### src/rtl/keypad_scanner.sv
// -----------------------------------------------------------------------------
// keypad_scanner
//
// Matrix-scanning front end for the microwave keypad. It drives one row of a
// 4x3 phone-style key matrix low at a time and senses the columns. Bounce and
// multi-key ghosting are rejected. The accepted key is presented as a one-hot
// digit vector plus the active-low start/clear controls.
//
// Key matrix (rows 0..3 by columns 0..2):
//   row 0: 1 2 3
//   row 1: 4 5 6
//   row 2: 7 8 9
//   row 3: * 0 #
// Internal key code = 3*row + col (0..11). Two extra codes mark an empty frame
// (NONE) and a frame with two or more keys down (MULTI).
//
// Parameters
//   SCAN_DIV   clocks each row is driven before its columns are sampled (>= 3)
//   DEBOUNCE   identical consecutive frames needed to accept a new key (>= 1)
//
// Ports
//   clock      system clock, rising edge
//   resetn     asynchronous active-low reset
//   col_n      column sense lines, active-low, asynchronous to clock
//   row_n      row drive, active-low, exactly one row low at a time
//   keypad     one-hot digit; bit d high while digit d is the accepted key
//   startn     low while '#' is the accepted key
//   clearn     low while '*' is the accepted key
//   key_valid  one-clock pulse when a new key becomes accepted
// -----------------------------------------------------------------------------
module keypad_scanner #(
    parameter int SCAN_DIV = 4,
    parameter int DEBOUNCE = 3
) (
    input  logic       clock,
    input  logic       resetn,
    input  logic [2:0] col_n,
    output logic [3:0] row_n,
    output logic [9:0] keypad,
    output logic       startn,
    output logic       clearn,
    output logic       key_valid
);

    localparam int DW = (SCAN_DIV > 1) ? $clog2(SCAN_DIV) : 1;
    localparam int CW = (DEBOUNCE > 1) ? $clog2(DEBOUNCE + 1) : 1;

    localparam logic [DW-1:0] DWELL_LAST = DW'(SCAN_DIV - 1);
    localparam logic [CW-1:0] COUNT_MAX  = CW'(DEBOUNCE);

    localparam logic [3:0] CODE_STAR  = 4'd9;
    localparam logic [3:0] CODE_ZERO  = 4'd10;
    localparam logic [3:0] CODE_HASH  = 4'd11;
    localparam logic [3:0] CODE_NONE  = 4'd12;
    localparam logic [3:0] CODE_MULTI = 4'd13;

    // Synchronizer stores the inverted (active-high) column state so that the
    // cleared value also means "no key down".
    logic [2:0]    col_meta_reg;
    logic [2:0]    col_sync_reg;

    logic [1:0]    row_reg,      row_next;
    logic [DW-1:0] dwell_reg,    dwell_next;
    logic [3:0]    row_n_reg,    row_n_next;
    logic [11:0]   snapshot_reg, snapshot_next;

    logic [3:0]    cand_reg,     cand_next;
    logic [CW-1:0] count_reg,    count_next;
    logic [3:0]    accepted_reg;

    logic [9:0]    keypad_reg;
    logic          startn_reg;
    logic          clearn_reg;
    logic          key_valid_reg;

    logic          dwell_last;
    logic          frame_end;
    logic          frame_multi;
    logic [3:0]    frame_code;
    logic          accept_now;
    logic          cand_is_key;
    logic [9:0]    digit_hit;

    // -------------------------------------------------------------------------
    // Row scan and frame snapshot
    // -------------------------------------------------------------------------
    assign dwell_last = (dwell_reg == DWELL_LAST);
    assign frame_end  = dwell_last && (row_reg == 2'd3);

    always_comb begin
        dwell_next    = dwell_last ? '0 : dwell_reg + DW'(1);
        row_next      = dwell_last ? row_reg + 2'd1 : row_reg;
        row_n_next    = ~(4'b0001 << row_next);
        snapshot_next = snapshot_reg;
        if (dwell_last) begin
            case (row_reg)
                2'd0:    snapshot_next[2:0]  = col_sync_reg;
                2'd1:    snapshot_next[5:3]  = col_sync_reg;
                2'd2:    snapshot_next[8:6]  = col_sync_reg;
                default: snapshot_next[11:9] = col_sync_reg;
            endcase
        end
    end

    // -------------------------------------------------------------------------
    // Frame classification. Classifying snapshot_next lets row 3 take part in
    // the frame-end decision in the same clock that it is captured.
    // -------------------------------------------------------------------------
    assign frame_multi = |(snapshot_next & (snapshot_next - 12'd1));

    always_comb begin
        frame_code = CODE_NONE;
        for (int i = 0; i < 12; i++) begin
            if (snapshot_next[i]) begin
                frame_code = 4'(i);
            end
        end
        if (frame_multi) begin
            frame_code = CODE_MULTI;
        end
    end

    // -------------------------------------------------------------------------
    // Debounce: a code must repeat for DEBOUNCE whole frames before it replaces
    // the accepted key. Acceptance happens on the clock after the deciding
    // frame end, which is also when the decoded outputs update.
    // -------------------------------------------------------------------------
    always_comb begin
        cand_next  = cand_reg;
        count_next = count_reg;
        if (frame_end) begin
            if (frame_code == cand_reg) begin
                if (count_reg < COUNT_MAX) begin
                    count_next = count_reg + CW'(1);
                end
            end else begin
                cand_next  = frame_code;
                count_next = CW'(1);
            end
        end
    end

    assign accept_now  = (count_reg == COUNT_MAX) && (cand_reg != accepted_reg);
    assign cand_is_key = (cand_reg < CODE_NONE);

    // Digit d lives at code d-1 for 1..9 and at the middle of row 3 for 0.
    generate
        for (genvar gi = 0; gi < 10; gi++) begin : g_digit
            localparam logic [3:0] DIGIT_CODE = (gi == 0) ? CODE_ZERO : 4'(gi - 1);
            assign digit_hit[gi] = (cand_reg == DIGIT_CODE);
        end
    endgenerate

    // -------------------------------------------------------------------------
    // State registers
    // -------------------------------------------------------------------------
    always_ff @(posedge clock or negedge resetn) begin
        if (!resetn) begin
            col_meta_reg  <= '0;
            col_sync_reg  <= '0;
            row_reg       <= '0;
            dwell_reg     <= '0;
            row_n_reg     <= 4'b1110;
            snapshot_reg  <= '0;
            cand_reg      <= CODE_NONE;
            count_reg     <= '0;
            accepted_reg  <= CODE_NONE;
            keypad_reg    <= '0;
            startn_reg    <= 1'b1;
            clearn_reg    <= 1'b1;
            key_valid_reg <= 1'b0;
        end else begin
            col_meta_reg  <= ~col_n;
            col_sync_reg  <= col_meta_reg;
            row_reg       <= row_next;
            dwell_reg     <= dwell_next;
            row_n_reg     <= row_n_next;
            snapshot_reg  <= snapshot_next;
            cand_reg      <= cand_next;
            count_reg     <= count_next;
            if (accept_now) begin
                accepted_reg  <= cand_reg;
                keypad_reg    <= digit_hit;
                startn_reg    <= (cand_reg != CODE_HASH);
                clearn_reg    <= (cand_reg != CODE_STAR);
                key_valid_reg <= cand_is_key;
            end else begin
                key_valid_reg <= 1'b0;
            end
        end
    end

    assign row_n     = row_n_reg;
    assign keypad    = keypad_reg;
    assign startn    = startn_reg;
    assign clearn    = clearn_reg;
    assign key_valid = key_valid_reg;

endmodule

### config.mk
export PLATFORM = asap7
export DESIGN_NAME = keypad_scanner
export DESIGN_NICKNAME = d
export VERILOG_FILES = /design/src/rtl/keypad_scanner.sv
export SDC_FILE = /design/constraint.sdc
export NUM_CORES = 1
export LEC_CHECK = 0
export BUFFER_PORTS_ARGS = -buffer_cell BUFx3_ASAP7_75t_R
export CORE_MARGIN = 0.5
export CORE_UTILIZATION = 55
export CORNER = TC
export DETAILED_ROUTE_END_ITERATION = 10
export PLACE_DENSITY_LB_ADDON = 0.2
export SKIP_CTS_REPAIR_TIMING = 1
export SLEW_MARGIN = 20
export SYNTH_ARGS = -nofsm -noshare
export SYNTH_HDL_FRONTEND = slang
export SYNTH_SLANG_ARGS = --single-unit
### constraint.sdc
# times in ps, capacitances in fF
create_clock -name clock -period 435 [get_ports clock]
set_input_delay 87 -clock clock [delete_from_list [all_inputs] [get_ports clock]]
set_output_delay 87 -clock clock [all_outputs]
set_load 10 [all_outputs]
### asap7_excerpts/config.mk
# Excerpt of asap7/config.mk
# A value set with ?= is a default, which the design's own settings replace.
export DONT_USE_CELLS          = *x1p*_ASAP7* *xp*_ASAP7*
export DONT_USE_CELLS          += SDF* ICG*
export PLACE_DENSITY ?= 0.60
export MIN_ROUTING_LAYER       ?= M2
export MIN_CLK_ROUTING_LAYER   ?= M4
export MAX_ROUTING_LAYER       ?= M7
### asap7_excerpts/tech.lef
# Excerpt of asap7/lef/asap7_tech_1x_201209.lef
LAYER M1
  TYPE ROUTING ;
  DIRECTION VERTICAL ;
  PITCH 0.036 ;
  WIDTH 0.018 ;
END M1
LAYER M2
  TYPE ROUTING ;
  DIRECTION HORIZONTAL ;
  WIDTH 0.018 ;
  PITCH 0.045 0.036 ;
END M2
LAYER M3
  TYPE ROUTING ;
  DIRECTION VERTICAL ;
  PITCH 0.036 ;
  WIDTH 0.018 ;
END M3
LAYER M4
  TYPE ROUTING ;
  DIRECTION HORIZONTAL ;
  PITCH 0.048 ;
  WIDTH 0.024 ;
END M4
LAYER M5
  TYPE ROUTING ;
  DIRECTION VERTICAL ;
  PITCH 0.048 ;
  WIDTH 0.024 ;
END M5
LAYER M6
  TYPE ROUTING ;
  DIRECTION HORIZONTAL ;
  PITCH 0.064 ;
  WIDTH 0.032 ;
END M6
LAYER M7
  TYPE ROUTING ;
  DIRECTION VERTICAL ;
  PITCH 0.064 ;
  WIDTH 0.032 ;
  TYPE ROUTING ;
  DIRECTION VERTICAL ;
END M7
# Excerpt of asap7/lef/asap7sc7p5t_28_R_1x_220121a.lef
SITE asap7sc7p5t
  CLASS CORE ;
  SIZE 0.054 BY 0.270 ;
END asap7sc7p5t
### asap7_excerpts/setRC.tcl
# Excerpt of asap7/setRC.tcl
# Resistance in kohm and capacitance in fF, per um of wire. Final timing uses extracted values instead.
set_layer_rc -layer M2 -resistance 4.62311E-02 -capacitance 1.84542E-01
set_layer_rc -layer M3 -resistance 3.63251E-02 -capacitance 1.53955E-01
set_layer_rc -layer M4 -resistance 2.03083E-02 -capacitance 1.89434E-01
set_layer_rc -layer M5 -resistance 1.93005E-02 -capacitance 1.71593E-01
set_layer_rc -layer M6 -resistance 1.18619E-02 -capacitance 1.76146E-01
set_layer_rc -layer M7 -resistance 1.25311E-02 -capacitance 1.47030E-01
set_wire_rc -signal -resistance 3.23151E-02 -capacitance 1.73323E-01
set_wire_rc -clock -resistance 5.13971E-02 -capacitance 1.44549E-01
### asap7_excerpts/cells.lib
/* Parts of the Liberty data used for synthesis and timing (excerpt, values as in the source). It
   holds, for a selection of cell families, the type with the most total area after synthesis of run
   1. Some cells of the worst setup path after synthesis of run 1 are included. Delay tables are
   given for some arcs of that path. The other tables are samples, cut to their first index points.
   All files have the units and conditions of the first. Other cells, attributes and tables are
   omitted. */
/* asap7/lib/NLDM/asap7sc7p5t_AO_RVT_TT_nldm_211120.lib.gz */
library (asap7sc7p5t_AO_RVT_TT_nldm_211120) {
  delay_model : table_lookup;
  capacitive_load_unit (1,ff);
  leakage_power_unit : "1pW";
  time_unit : "1ps";
  voltage_unit : "1V";
  input_threshold_pct_fall : 50;
  input_threshold_pct_rise : 50;
  nom_temperature : 25;
  nom_voltage : 0.7;
  output_threshold_pct_fall : 50;
  output_threshold_pct_rise : 50;
  slew_lower_threshold_pct_fall : 10;
  slew_lower_threshold_pct_rise : 10;
  slew_upper_threshold_pct_fall : 90;
  slew_upper_threshold_pct_rise : 90;
  operating_conditions (PVT_0P7V_25C) {
    process : 1;
    temperature : 25;
    voltage : 0.7;
  }
  cell (AO21x1_ASAP7_75t_R) {
    area : 0.08748;
    leakage_power () {
      value : 121.333;
    }
    pin (Y) {
      direction : output;
      function : "(A1 * A2) + (B)";
    }
    pin (A1) {
      direction : input;
      capacitance : 0.556025;
      rise_capacitance : 0.556025;
      fall_capacitance : 0.547479;
    }
    pin (A2) {
      direction : input;
      capacitance : 0.57002;
      rise_capacitance : 0.57002;
      fall_capacitance : 0.56961;
    }
    pin (B) {
      direction : input;
      capacitance : 0.570737;
      rise_capacitance : 0.56451;
      fall_capacitance : 0.570737;
    }
  }
}
/* asap7/lib/NLDM/asap7sc7p5t_INVBUF_RVT_TT_nldm_220122.lib.gz */
library (asap7sc7p5t_INVBUF_RVT_TT_nldm_211120) {
  cell (INVx1_ASAP7_75t_R) {
    area : 0.04374;
    leakage_power () {
      value : 51.1588;
    }
    pin (Y) {
      direction : output;
      function : "!A";
    }
    pin (A) {
      direction : input;
      capacitance : 0.619928;
      rise_capacitance : 0.619928;
      fall_capacitance : 0.619647;
    }
  }
}
/* asap7/lib/NLDM/asap7sc7p5t_OA_RVT_TT_nldm_211120.lib.gz */
library (asap7sc7p5t_OA_RVT_TT_nldm_211120) {
  lu_table_template (delay_template_7x7_x1) {
    variable_1 : input_net_transition;
    variable_2 : total_output_net_capacitance;
  }
  cell (OA21x2_ASAP7_75t_R) {
    area : 0.10206;
    leakage_power () {
      value : 177.822;
    }
    pin (Y) {
      direction : output;
      function : "(A1 * B) + (A2 * B)";
      timing () {
        related_pin : "A2";
        timing_sense : positive_unate;
        timing_type : combinational;
        cell_fall (delay_template_7x7_x1) {
          index_1 ("5, 10, 20, 40, 80, 160, 320");
          index_2 ("1.44, 2.88, 5.76, 11.52, 23.04, 46.08, 92.16");
          values ( \
            "23.7496, 27.2029, 32.9431, 43.0255, 62.0723, 99.6304, 174.522", \
            "25.1128, 28.5773, 34.3032, 44.415, 63.4473, 101.005, 175.893", \
            "28.2634, 31.7266, 37.4671, 47.5623, 66.6215, 104.268, 179.098", \
            "34.282, 37.7652, 43.53, 53.5663, 72.6427, 110.264, 185.039", \
            "42.9291, 46.6267, 52.5942, 62.9456, 82.053, 119.585, 194.456", \
            "55.0393, 59.0121, 65.3016, 75.7632, 95.0174, 132.842, 207.39", \
            "71.4792, 75.9554, 82.7653, 93.5677, 112.82, 150.28, 225.441" \
          );
        }
      }
    }
    pin (A1) {
      direction : input;
      capacitance : 0.554684;
      rise_capacitance : 0.547145;
      fall_capacitance : 0.554684;
    }
    pin (A2) {
      direction : input;
      capacitance : 0.584891;
      rise_capacitance : 0.583924;
      fall_capacitance : 0.584891;
    }
    pin (B) {
      direction : input;
      capacitance : 0.572654;
      rise_capacitance : 0.572654;
      fall_capacitance : 0.565111;
    }
  }
}
/* asap7/lib/NLDM/asap7sc7p5t_SEQ_RVT_TT_nldm_220123.lib */
library (asap7sc7p5t_SEQ_RVT_TT_nldm_220123) {
  power_lut_template (passive_power_template_7x1) {
    variable_1 : input_transition_time;
  }
  cell (DFFASRHQNx1_ASAP7_75t_R) {
    area : 0.37908;
    leakage_power () {
      value : 288.555;
    }
    pin (QN) {
      direction : output;
      function : "IQN";
    }
    pin (CLK) {
      direction : input;
      capacitance : 0.462899;
      rise_capacitance : 0.462899;
      fall_capacitance : 0.461096;
      internal_power () {
        when : "(!D * !RESETN * !SETN * !QN)";
        rise_power (passive_power_template_7x1) {
          index_1 ("5, 10");
          values ( \
            "0.267014, 0.264108" \
          );
        }
      }
    }
    pin (D) {
      direction : input;
      capacitance : 0.561679;
      rise_capacitance : 0.561679;
      fall_capacitance : 0.558755;
    }
    pin (RESETN) {
      direction : input;
      capacitance : 0.73979;
      rise_capacitance : 0.73979;
      fall_capacitance : 0.737324;
    }
    pin (SETN) {
      direction : input;
      capacitance : 1.07945;
      rise_capacitance : 1.07724;
      fall_capacitance : 1.07945;
    }
    ff (IQN,IQNN) {
      clear : "!SETN";
      clocked_on : "CLK";
      next_state : "!D";
      preset : "!RESETN";
    }
  }
}
/* asap7/lib/NLDM/asap7sc7p5t_SIMPLE_RVT_TT_nldm_211120.lib.gz */
library (asap7sc7p5t_SIMPLE_RVT_TT_nldm_211120) {
  lu_table_template (delay_template_7x7_x1) {
    variable_1 : input_net_transition;
    variable_2 : total_output_net_capacitance;
  }
  cell (AND4x1_ASAP7_75t_R) {
    area : 0.10206;
    pin (Y) {
      direction : output;
      function : "(A * B * C * D)";
      timing () {
        related_pin : "D";
        timing_sense : positive_unate;
        timing_type : combinational;
        cell_fall (delay_template_7x7_x1) {
          index_1 ("5, 10, 20, 40, 80, 160, 320");
          index_2 ("0.72, 1.44, 2.88, 5.76, 11.52, 23.04, 46.08");
          values ( \
            "15.9667, 18.724, 23.6997, 33.2189, 51.9858, 89.3761, 164.014", \
            "17.7459, 20.509, 25.4792, 35.0057, 53.7801, 91.169, 165.809", \
            "21.4189, 24.1359, 29.1128, 38.6305, 57.4073, 94.7998, 169.442", \
            "27.3522, 30.1761, 35.2053, 44.7367, 63.535, 100.932, 175.578", \
            "35.3536, 38.3396, 43.4464, 53.0912, 71.9501, 109.356, 183.979", \
            "46.1937, 49.467, 54.837, 64.4967, 83.3418, 120.844, 195.547", \
            "60.5173, 64.2591, 70.095, 79.9911, 98.8349, 136.101, 210.823" \
          );
        }
      }
    }
    pin (A) {
      direction : input;
      capacitance : 0.59462;
      rise_capacitance : 0.593463;
      fall_capacitance : 0.59462;
    }
    pin (B) {
      direction : input;
      capacitance : 0.552521;
      rise_capacitance : 0.552521;
      fall_capacitance : 0.541169;
    }
    pin (C) {
      direction : input;
      capacitance : 0.549304;
      rise_capacitance : 0.549304;
      fall_capacitance : 0.53609;
    }
    pin (D) {
      direction : input;
      capacitance : 0.567779;
      rise_capacitance : 0.567779;
      fall_capacitance : 0.554802;
    }
  }
}
Use of the excerpt's cells after synthesis of run 1:

Cells by type
* DFFASRHQNx1: count 49, total area 18.575 µm²
* OA21x2: count 19, total area 1.939 µm²
* INVx1: count 42, total area 1.837 µm²
* AO21x1: count 20, total area 1.750 µm²
* AND4x1: count 15, total area 1.531 µm²
* other types (35): count 155, total area 17.496 µm²
* all cells: count 300, total area 43.128 µm²

Worst setup path after synthesis of run 1, arc by arc:

Ideal clock, no wire load.

* kind: register to register
* clock arrival at the launching flip-flop: 0.0 ps

Arcs
* DFFASRHQNx1: arc CLK to QN, edge in and out rise to fall, slew at the input 0.0 ps, fanout 7, load capacitance 5.37 fF, cell delay 77.1 ps
* OR2x2: arc A to Y, edge in and out fall to fall, slew at the input 54.0 ps, fanout 4, load capacitance 2.66 fF, cell delay 37.3 ps
* BUFx4f: arc A to Y, edge in and out fall to fall, slew at the input 16.4 ps, fanout 10, load capacitance 7.03 fF, cell delay 25.8 ps
* OR4x1: arc D to Y, edge in and out fall to fall, slew at the input 16.4 ps, fanout 5, load capacitance 2.95 fF, cell delay 49.8 ps
* AO222x2: arc B1 to Y, edge in and out fall to fall, slew at the input 29.2 ps, fanout 1, load capacitance 0.59 fF, cell delay 44.6 ps
* OA33x2: arc B3 to Y, edge in and out fall to fall, slew at the input 12.7 ps, fanout 1, load capacitance 0.47 fF, cell delay 34.6 ps
* OR5x1: arc D to Y, edge in and out fall to fall, slew at the input 13.4 ps, fanout 5, load capacitance 3.52 fF, cell delay 60.9 ps
* OR4x1: arc B to Y, edge in and out fall to fall, slew at the input 35.6 ps, fanout 1, load capacitance 0.57 fF, cell delay 40.3 ps
* OA21x2: arc B to Y, edge in and out fall to fall, slew at the input 13.2 ps, fanout 1, load capacitance 0.55 fF, cell delay 18.0 ps
* AND4x1: arc D to Y, edge in and out fall to fall, slew at the input 8.6 ps, fanout 3, load capacitance 2.15 fF, cell delay 22.5 ps
* OA21x2: arc A2 to Y, edge in and out fall to fall, slew at the input 17.7 ps, fanout 1, load capacitance 1.13 fF, cell delay 26.8 ps
* AOI21x1: arc B to Y, edge in and out fall to rise, slew at the input 10.7 ps, fanout 1, load capacitance 0.56 fF, cell delay 11.3 ps

* arrival time: 449.1 ps
* required time: 411.2 ps
* path slack: -37.9 ps

==> impl_metrics.ini, run 1 <==
[final_layout]
antenna_cells = 0
area_growth_pct = 25.49
largest_reg_flops = 12
final_cell_mix = BUFx3, DFFASRHQNx1, TIEHIx1
drive_above_1_share_pct = 36.67
layout_commonest_cell = BUFx3
layout.nets = 424
finish.utilization_pct = 71.17

[placed_design]
routabilityCongestion = 0.5580
place_ws_ps = -18.37
port_buffers = 21
dp_hpwl_um = 649.1

[flow_run]
drv_cap = 0

[clock_network]
clk_pin_slew_ps = 47
cts_tree = done
cts_buffer_depth = 2
cts-buffers-inserted = 5
cts-root-buf = BUFx2
htree_levels = 2
clk_latency_ps = 59
cts_sinks = 49

[sta]
layout_setup_ws_ps = -29.68
finalCritPeriodShare_pct = 106.8
max_slew_margin_pct = 49.85
worstMarginPinSlew_ps = 160.5
rsz0062_at_grt = yes
slew_viol_final = 0
fin_crit_ps = 464.7
setup_tns_ps = -82.68
skew_ps = 7.234
hold_viol_final = 0
max_freq_mhz = 2152
finalSetupViolations = 3

[die]
num_rows = 32
die_area_um2 = 97.12
ios = 22
coreArea_um2 = 76.05
initial_core_util_pct = 56.71
die_h_um = 9.855
die_w_um = 9.855

[power]
pwr-share-comb_pct = 16.7
clockPowerShare_pct = 33.9
netSwitchingFraction_pct = 33.13
max-vdd-ir-drop_mv = 1.486
cellLeakagePower_nw = 46.40
powerDensity_nw_per_um2 = 3728
p_sw_mw = 0.06683
p_int_mw = 0.1349
p_total_mw = 0.2017
pwr-share-seq_pct = 49.3

[setup_path]
worst_setup_path_start_kind = register
cp-end-kind = register
required_ps = 474
crit_type = reg2reg
crit_fanout = 6
worstPathArrival_ps = 503

[synthesis]
yosysSeqAreaShare_pct = 43.07
synthTopCellsByArea = DFFASRHQNx1, OA21x2, INVx1
synth_seq_cells = 49
yosys_warnings = 1
synth_ff_type = DFFASRHQNx1
ys_types = 40
syn_inst = 300
async_flop_share_pct = 100.0
synth_area_um2 = 43.13
synth_top_area_share_pct = 43.07
yosysTopAreaCell = DFFASRHQNx1
avgSynthCellArea_um2 = 0.1438

[global_route]
grt_pass1_wl_um = 1338
grt.total_usage_pct = 10.63
grt_max_degree = 50
grt_pass1_vias = 2920
grt-ovfl-total = 0

[run_status]
failed_checks = setup timing
status = complete, but fails checks

[routing]
ant_nets = 0
drt_first_pass_iters = 4
via_count = 3266
viasPerCell = 6.748
wl_per_cell_um = 1.684
drt_iter0_drc = 56
drc_errors = 0
wl_um = 815

[hold_path]
hold_path.class = in2reg
==> cells in the mapped netlist, drive strengths merged, types with 3 or more instances <==
cell,instances
OA31,3
OR3,9
NAND2,19
NOR3,3
AO21,20
MAJ,3
AND3,7
OR4,11
XNOR2,5
NOR2,6
AO22,4
AND4,15
OA21,19
AO222,3
BUF,13
OR2,5
AND5,7
INV,44
DFFASRHQN,49
AOI21,7
AND2,15
OR5,5
OA211,3
AO31,5
OAI21,7
==> cells by family after synthesis <==
logic type / share of synthesized area, %
xor gates and xnor gates: 2.231
other: 0.1014
and+or+nand+nor: 23.43
adders and majority gates: 0.9128
buffers and inverters: 6.998
AOI/OAI and AO/OA: 23.26
DFF: 43.07
==> final timing paths <==
| check | start | endpoint | slack (ps) | cells after the start |
|---|---|---|---|---|
| worst max-delay path | dwell_reg[0] | count_reg[0] | -30 | 10 |
| worst max register to register | dwell_reg[0] | count_reg[0] | -30 | 10 |
| max in group asynchronous | resetn | cand_reg[2] | 310 | 1 |
| worst min-delay path | col_n[0] | col_meta_reg[0] | 22 | 2 |
| min in group asynchronous | resetn | col_meta_reg[0] | 43 | 1 |
| worst min register to register | col_meta_reg[2] | col_sync_reg[2] | 44 | 1 |
==> routing by layer <==
layer,global-route usage [%],routed length (µm),up-vias
M6,0,0,0
M1,-,-,1267
M2,21.78,277,1801
M4,1.961,56,13
M7,0,0,-
M3,25.29,472,185
M5,1.864,9,0
==> worst max-delay path, stage by stage (launching register included) <==
cell and delay [ps]:
DFFASRHQNx1 89, OR2x2 42, OR4x1 44, AO222x2 48
OA33x2 38, OR5x1 56, OR4x1 44, OA21x2 20
AND4x1 24, AND4x1 24, AOI21x1 12
==> metrics by stage <==
step | std cells | hold WS, ps | instance area (µm²)
floorplan | 348 | 46.63 | 45.26
global placement | 471 | 46.84 | 52.68
detailed placement | 471 | 47.11 | 52.68
CTS | 479 | 20.39 | 53.63
global route | 484 | 17.18 | 54.12
finish | 484 | 21.82 | 54.12
==> layout make-up <==
type | count | area (µm²)
Clock buffer | 6 | 0.5395
Clock inverter | 2 | 0.4082
Fill cell | 405 | 21.93
Inverter | 44 | 1.954
Multi-Input combinational cell | 193 | 21.49
Sequential cell | 49 | 18.57
Tap cell | 64 | 1.866
Tie cell | 49 | 2.143
Timing Repair Buffer | 77 | 7.144
==> power groups by stage <==
stage / Clock [mW] / Combinational [mW] / Sequential (mW)
6_report: 0.0684 / 0.0338 / 0.0995
4_1_cts: 0.0694 / 0.0334 / 0.0996
3_5_place_dp: 0 / 0.0333 / 0.103
5_1_grt: 0.0726 / 0.0354 / 0.0997
2_1_floorplan: 0 / 0.0222 / 0.103
3_3_place_gp: 0 / 0.0330 / 0.103
(Power assumes the default switching activity.)
==> run 2: changes to the inputs <==
Settings changed: GPL_ROUTABILITY_DRIVEN from default to 0, PLACE_DENSITY from default to 0.87, PLACE_DENSITY_LB_ADDON 0.2 to default.
==> run 2 against run 1 <==
- the run still ends with setup timing unresolved
- first-iteration DRC count rose by 25%
- power fell by 0.20%
- count of clock-buffer cells in the layout did not move
- sequential power barely moved
- cell count rose by 0.21%
- global-route usage barely moved
==> impl_metrics.ini, run 2 (same netlist as run 1, synthesis figures left out) <==
[setup_path]
r2r_slack_ps = -25
required_ps = 477
crit_type = reg2reg
worstPathArrival_ps = 502
r2r-end = cand_reg[3]
crit_fanout = 6
r2r_cells = 10
reg2reg_from = dwell_reg[0]
worst_setup_path_start_kind = register
cp-end-kind = register

[routing]
drc_errors = 0
via_count = 3326
ant_nets = 0
viasPerCell = 6.858
drt_iter0_drc = 70
wl_per_cell_um = 1.730
drt_first_pass_iters = 4
wl_um = 839

[final_layout]
layout_commonest_cell = BUFx3
area_growth_pct = 25.69
drive_above_1_share_pct = 37.05
final_cell_mix = BUFx3, DFFASRHQNx1, TIEHIx1
post-route-cell-area_um2 = 54.21
regArea_um2 = 18.57
antenna_cells = 0
largest_reg_flops = 12
nFillCells = 356
fin_cells = 485
multi_input_area_um2 = 21.49
layout.nets = 425

[sta]
hold_viol_final = 0
skew_ps = 6.321
layout_setup_ws_ps = -25.26
worstMarginPinSlew_ps = 155.3
finalSetupViolations = 3
max_freq_mhz = 2173
max_slew_margin_pct = 51.48
finalCritPeriodShare_pct = 105.8
slew_viol_final = 0
rsz0062_at_grt = yes
fin_crit_ps = 460.3

[global_route]
grt_pass1_wl_um = 1334
grt-ovfl-total = 0
grt.total_usage_pct = 10.63
grt_pass1_vias = 2995
grt_max_degree = 50

[hold_path]
hp-start = col_n[0]
hold_path.class = in2reg
hold_depth = 2
hold_end = col_meta_reg[0]

[die]
die_w_um = 9.855
initial_core_util_pct = 56.71
num_rows = 32
ios = 22
die_h_um = 9.855
coreArea_um2 = 76.05
die_area_um2 = 97.12

[clock_network]
cts-buffers-inserted = 5
clk_pin_slew_ps = 48
cts_tree = done
htree_levels = 2
cts_buffer_depth = 2
clk_latency_ps = 59
cts-root-buf = BUFx2
cts_sinks = 49

[placed_design]
dp_hpwl_um = 656.5
place_ws_ps = -14.33
port_buffers = 21
placed_area_um2 = 53.03
placedCellCount = 475

[power]
max-vdd-ir-drop_mv = 1.362
powerDensity_nw_per_um2 = 3714
cellLeakagePower_nw = 46.77

[run_status]
failed_checks = setup timing
status = complete, but fails checks

[flow_run]
drv_cap = 0
run 2: changes by cell type in the layout (fill, tap and decap cells not counted):
cell / change
BUFx2: +1
INVx1: -1
INVx2: +1
run 2: layout make-up:
type / instances / share of cell area, %
multi-input combinational: 193 / 39.64
sequential: 49 / 34.27
timing repair buffer: 78 / 13.31
tie: 49 / 3.954
inverter: 44 / 3.631
tap: 64 / 3.443
clock buffer: 6 / 0.9952
clock inverter: 2 / 0.7531
run 2: power by group:
part / switching, mW / leakage, nW / internal [mW]
logic: 0.0192 / 37.4 / 0.0143
registers: 0.00174 / 8.56 / 0.0977
clock network: 0.0458 / 0.824 / 0.0225
run 2: worst max-delay path, stage by stage (launching register included):
cell,delay [ps]
DFFASRHQNx1,89
OR2x2,43
OR4x1,50
AO222x2,45
OA33x2,36
OR5x1,55
OR4x1,42
OA21x2,18
AND4x1,23
OA21x2,28
AOI21x1,11
run 2: through the flow:
step / power, mW / setup TNS [ps] / hold WS (ps) / utilization (%)
detailed placement: 0.1362 / -36.04 / 48.27 / 69.73
CTS: 0.2010 / -61.84 / 20.82 / 70.97
global route: 0.2059 / -105.4 / 17.29 / 71.28
finish: 0.2013 / -70.72 / 20.72 / 71.28
global placement: 0.1357 / -14.99 / 47.06 / 69.73
floorplan: 0.1255 / -65.99 / 46.63 / -
run 2: how the worst max path moves through the flow:
stage,from,end,slack [ps],depth (start not counted)
final,dwell_reg[0],cand_reg[3],-25,10
after floorplan,row_reg[0],cand_reg[3],-24,11
after global placement,dwell_reg[0],cand_reg[3],-7,10
after CTS,dwell_reg[0],cand_reg[3],-22,10
after global routing,row_reg[1],cand_reg[3],-37,12
after detailed placement,dwell_reg[0],count_reg[0],-14,10
run 2: layer usage:
layer	GRT usage (%)	up-vias	wire, µm
M1	-	1269	-
M2	21.07	1838	263
M3	25.01	194	487
M4	2.336	25	69
M5	2.687	0	19
M6	0	0	0
M7	0	-	0
==> run 3: changes to the inputs <==
Settings changed: RECOVER_POWER from default to 50.
==> run 3 against run 2 <==
- the run still ends with setup timing unresolved
- fmax barely moved
- cell count did not move
- design area fell by 0.13%
- first-iteration DRC count fell by 4.3%
- utilization fell by 0.096 points
- combinational power barely moved
- clock power barely moved
- die area did not move
- non-clock buffer count did not move
- global-route usage did not move
- wire length fell by 0.24%
- highest routed layer unchanged
==> impl_metrics.ini, run 3 (same netlist as run 1, synthesis figures left out) <==
[clock_network]
cts_tree = done
htree_levels = 2
clk_pin_slew_ps = 48
cts_buffer_depth = 2
clk_latency_ps = 59
cts-root-buf = BUFx2
cts_sinks = 49
cts-buffers-inserted = 5

[routing]
ant_nets = 0
drc_errors = 0
drt_iter0_drc = 67
wl_per_cell_um = 1.726
via_count = 3344
viasPerCell = 6.895
wl_m4_um = 71
m2Wirelength_um = 264
wl_um = 837
wl_m3_um = 483
drt_first_pass_iters = 3

[global_route]
grt-ovfl-total = 0
grt_max_degree = 50
grt.total_usage_pct = 10.63
grt_pass1_wl_um = 1334
grt_pass1_vias = 2995

[setup_path]
crit_type = reg2reg
worstPathArrival_ps = 502
cp-end-kind = register
r2r-end = cand_reg[3]
r2r_slack_ps = -25
required_ps = 477
reg2reg_from = row_reg[1]
worst_setup_path_start_kind = register
r2r_cells = 12
crit_fanout = 5

[die]
die_area_um2 = 97.12
die_h_um = 9.855
die_w_um = 9.855
num_rows = 32
ios = 22
initial_core_util_pct = 56.71
coreArea_um2 = 76.05

[placed_design]
place_ws_ps = -14.33
placed_area_um2 = 53.03
port_buffers = 21
dp_hpwl_um = 656.5

[sta]
holdWs_ps = 22.04
slew_viol_final = 0
finalSetupViolations = 3
hold_viol_final = 0
worstMarginPinSlew_ps = 225.0
finalCritPeriodShare_pct = 105.7
rsz0062_at_grt = yes
skew_ps = 6.475
fin_crit_ps = 459.8
setup_tns_ps = -69.36
max_slew_margin_pct = 29.69
layout_setup_ws_ps = -24.81
max_freq_mhz = 2175

[final_layout]
largest_reg_flops = 12
area_growth_pct = 25.52
antenna_cells = 0
final_cell_mix = BUFx3, DFFASRHQNx1, TIEHIx1
layout_commonest_cell = BUFx3
layout.nets = 425
post-route-cell-area_um2 = 54.14
drive_above_1_share_pct = 37.05

[power]
powerDensity_nw_per_um2 = 3713
p_sw_mw = 0.06666
p_total_mw = 0.2010
p_int_mw = 0.1343
pwr-share-seq_pct = 49.5
clockPowerShare_pct = 33.9
max-vdd-ir-drop_mv = 1.299
netSwitchingFraction_pct = 33.16
cellLeakagePower_nw = 46.57
pwr-share-comb_pct = 16.6

[hold_path]
hold_end = col_meta_reg[1]
hold_path.class = in2reg
hold_depth = 2
hp-start = col_n[1]

[flow_run]
drv_cap = 0

[run_status]
failed_checks = setup timing
status = complete, but fails checks
[run 3: cell types whose count changed in the layout (fill, tap and decap cells not counted)]
cell	change
BUFx2	+5
BUFx3	-5
[run 3: worst max path at each step]
stage	start	to	slack (ps)	depth (start not counted)
floorplan	row_reg[0]	cand_reg[3]	-24	11
global placement	dwell_reg[0]	cand_reg[3]	-7	10
detailed placement	dwell_reg[0]	count_reg[0]	-14	10
CTS	dwell_reg[0]	cand_reg[3]	-22	10
global route	row_reg[1]	cand_reg[3]	-37	12
finish	row_reg[1]	cand_reg[3]	-25	12
[run 3: final cells by class]
type | instances | area, µm²
clock inverters | 2 | 0.4082
tie cells | 49 | 2.143
fillers | 357 | 21.91
repair buffers | 78 | 7.144
inverters | 44 | 1.968
well taps | 64 | 1.866
multi-input cells | 193 | 21.49
clock buffers | 6 | 0.5395
flip-flops and latches | 49 | 18.57
[run 3: critical path, stage by stage (launching register included)]
cell and delay (ps):
DFFASRHQNx1 90, BUFx6f 31, NAND2x1 19, BUFx6f 23, OAI21x1 11, AO222x2 49
OA33x2 38, OR5x1 55, OR4x1 42, OA21x2 18, AND4x1 23, OA21x2 28
AOI21x1 11
[run 3: power by group through the flow]
| stage | sequential (mW) | clock, mW | combinational [mW] |
|---|---|---|---|
| floorplan | 0.103 | 0 | 0.0222 |
| global placement | 0.103 | 0 | 0.0326 |
| detailed placement | 0.103 | 0 | 0.0330 |
| CTS | 0.0995 | 0.0683 | 0.0331 |
| global route | 0.0997 | 0.0712 | 0.0348 |
| finish | 0.0995 | 0.0682 | 0.0333 |
[run 3: stage by stage]
| stage | utilization, % | instances |
|---|---|---|
| after global placement | 69.73 | 475 |
| after CTS | 70.97 | 483 |
| after floorplan | - | 348 |
| after detailed placement | 69.73 | 475 |
| final | 71.18 | 485 |
| after global routing | 71.18 | 485 |
[run 3: metal layers]
metal	share of wire [%]	vias to the layer above	GRT usage, %
M1	-	1269	-
M2	32	1853	21.07
M3	58	197	25.01
M4	8.5	25	2.336
M5	2.2	0	2.687
M6	0	0	0
M7	0	-	0
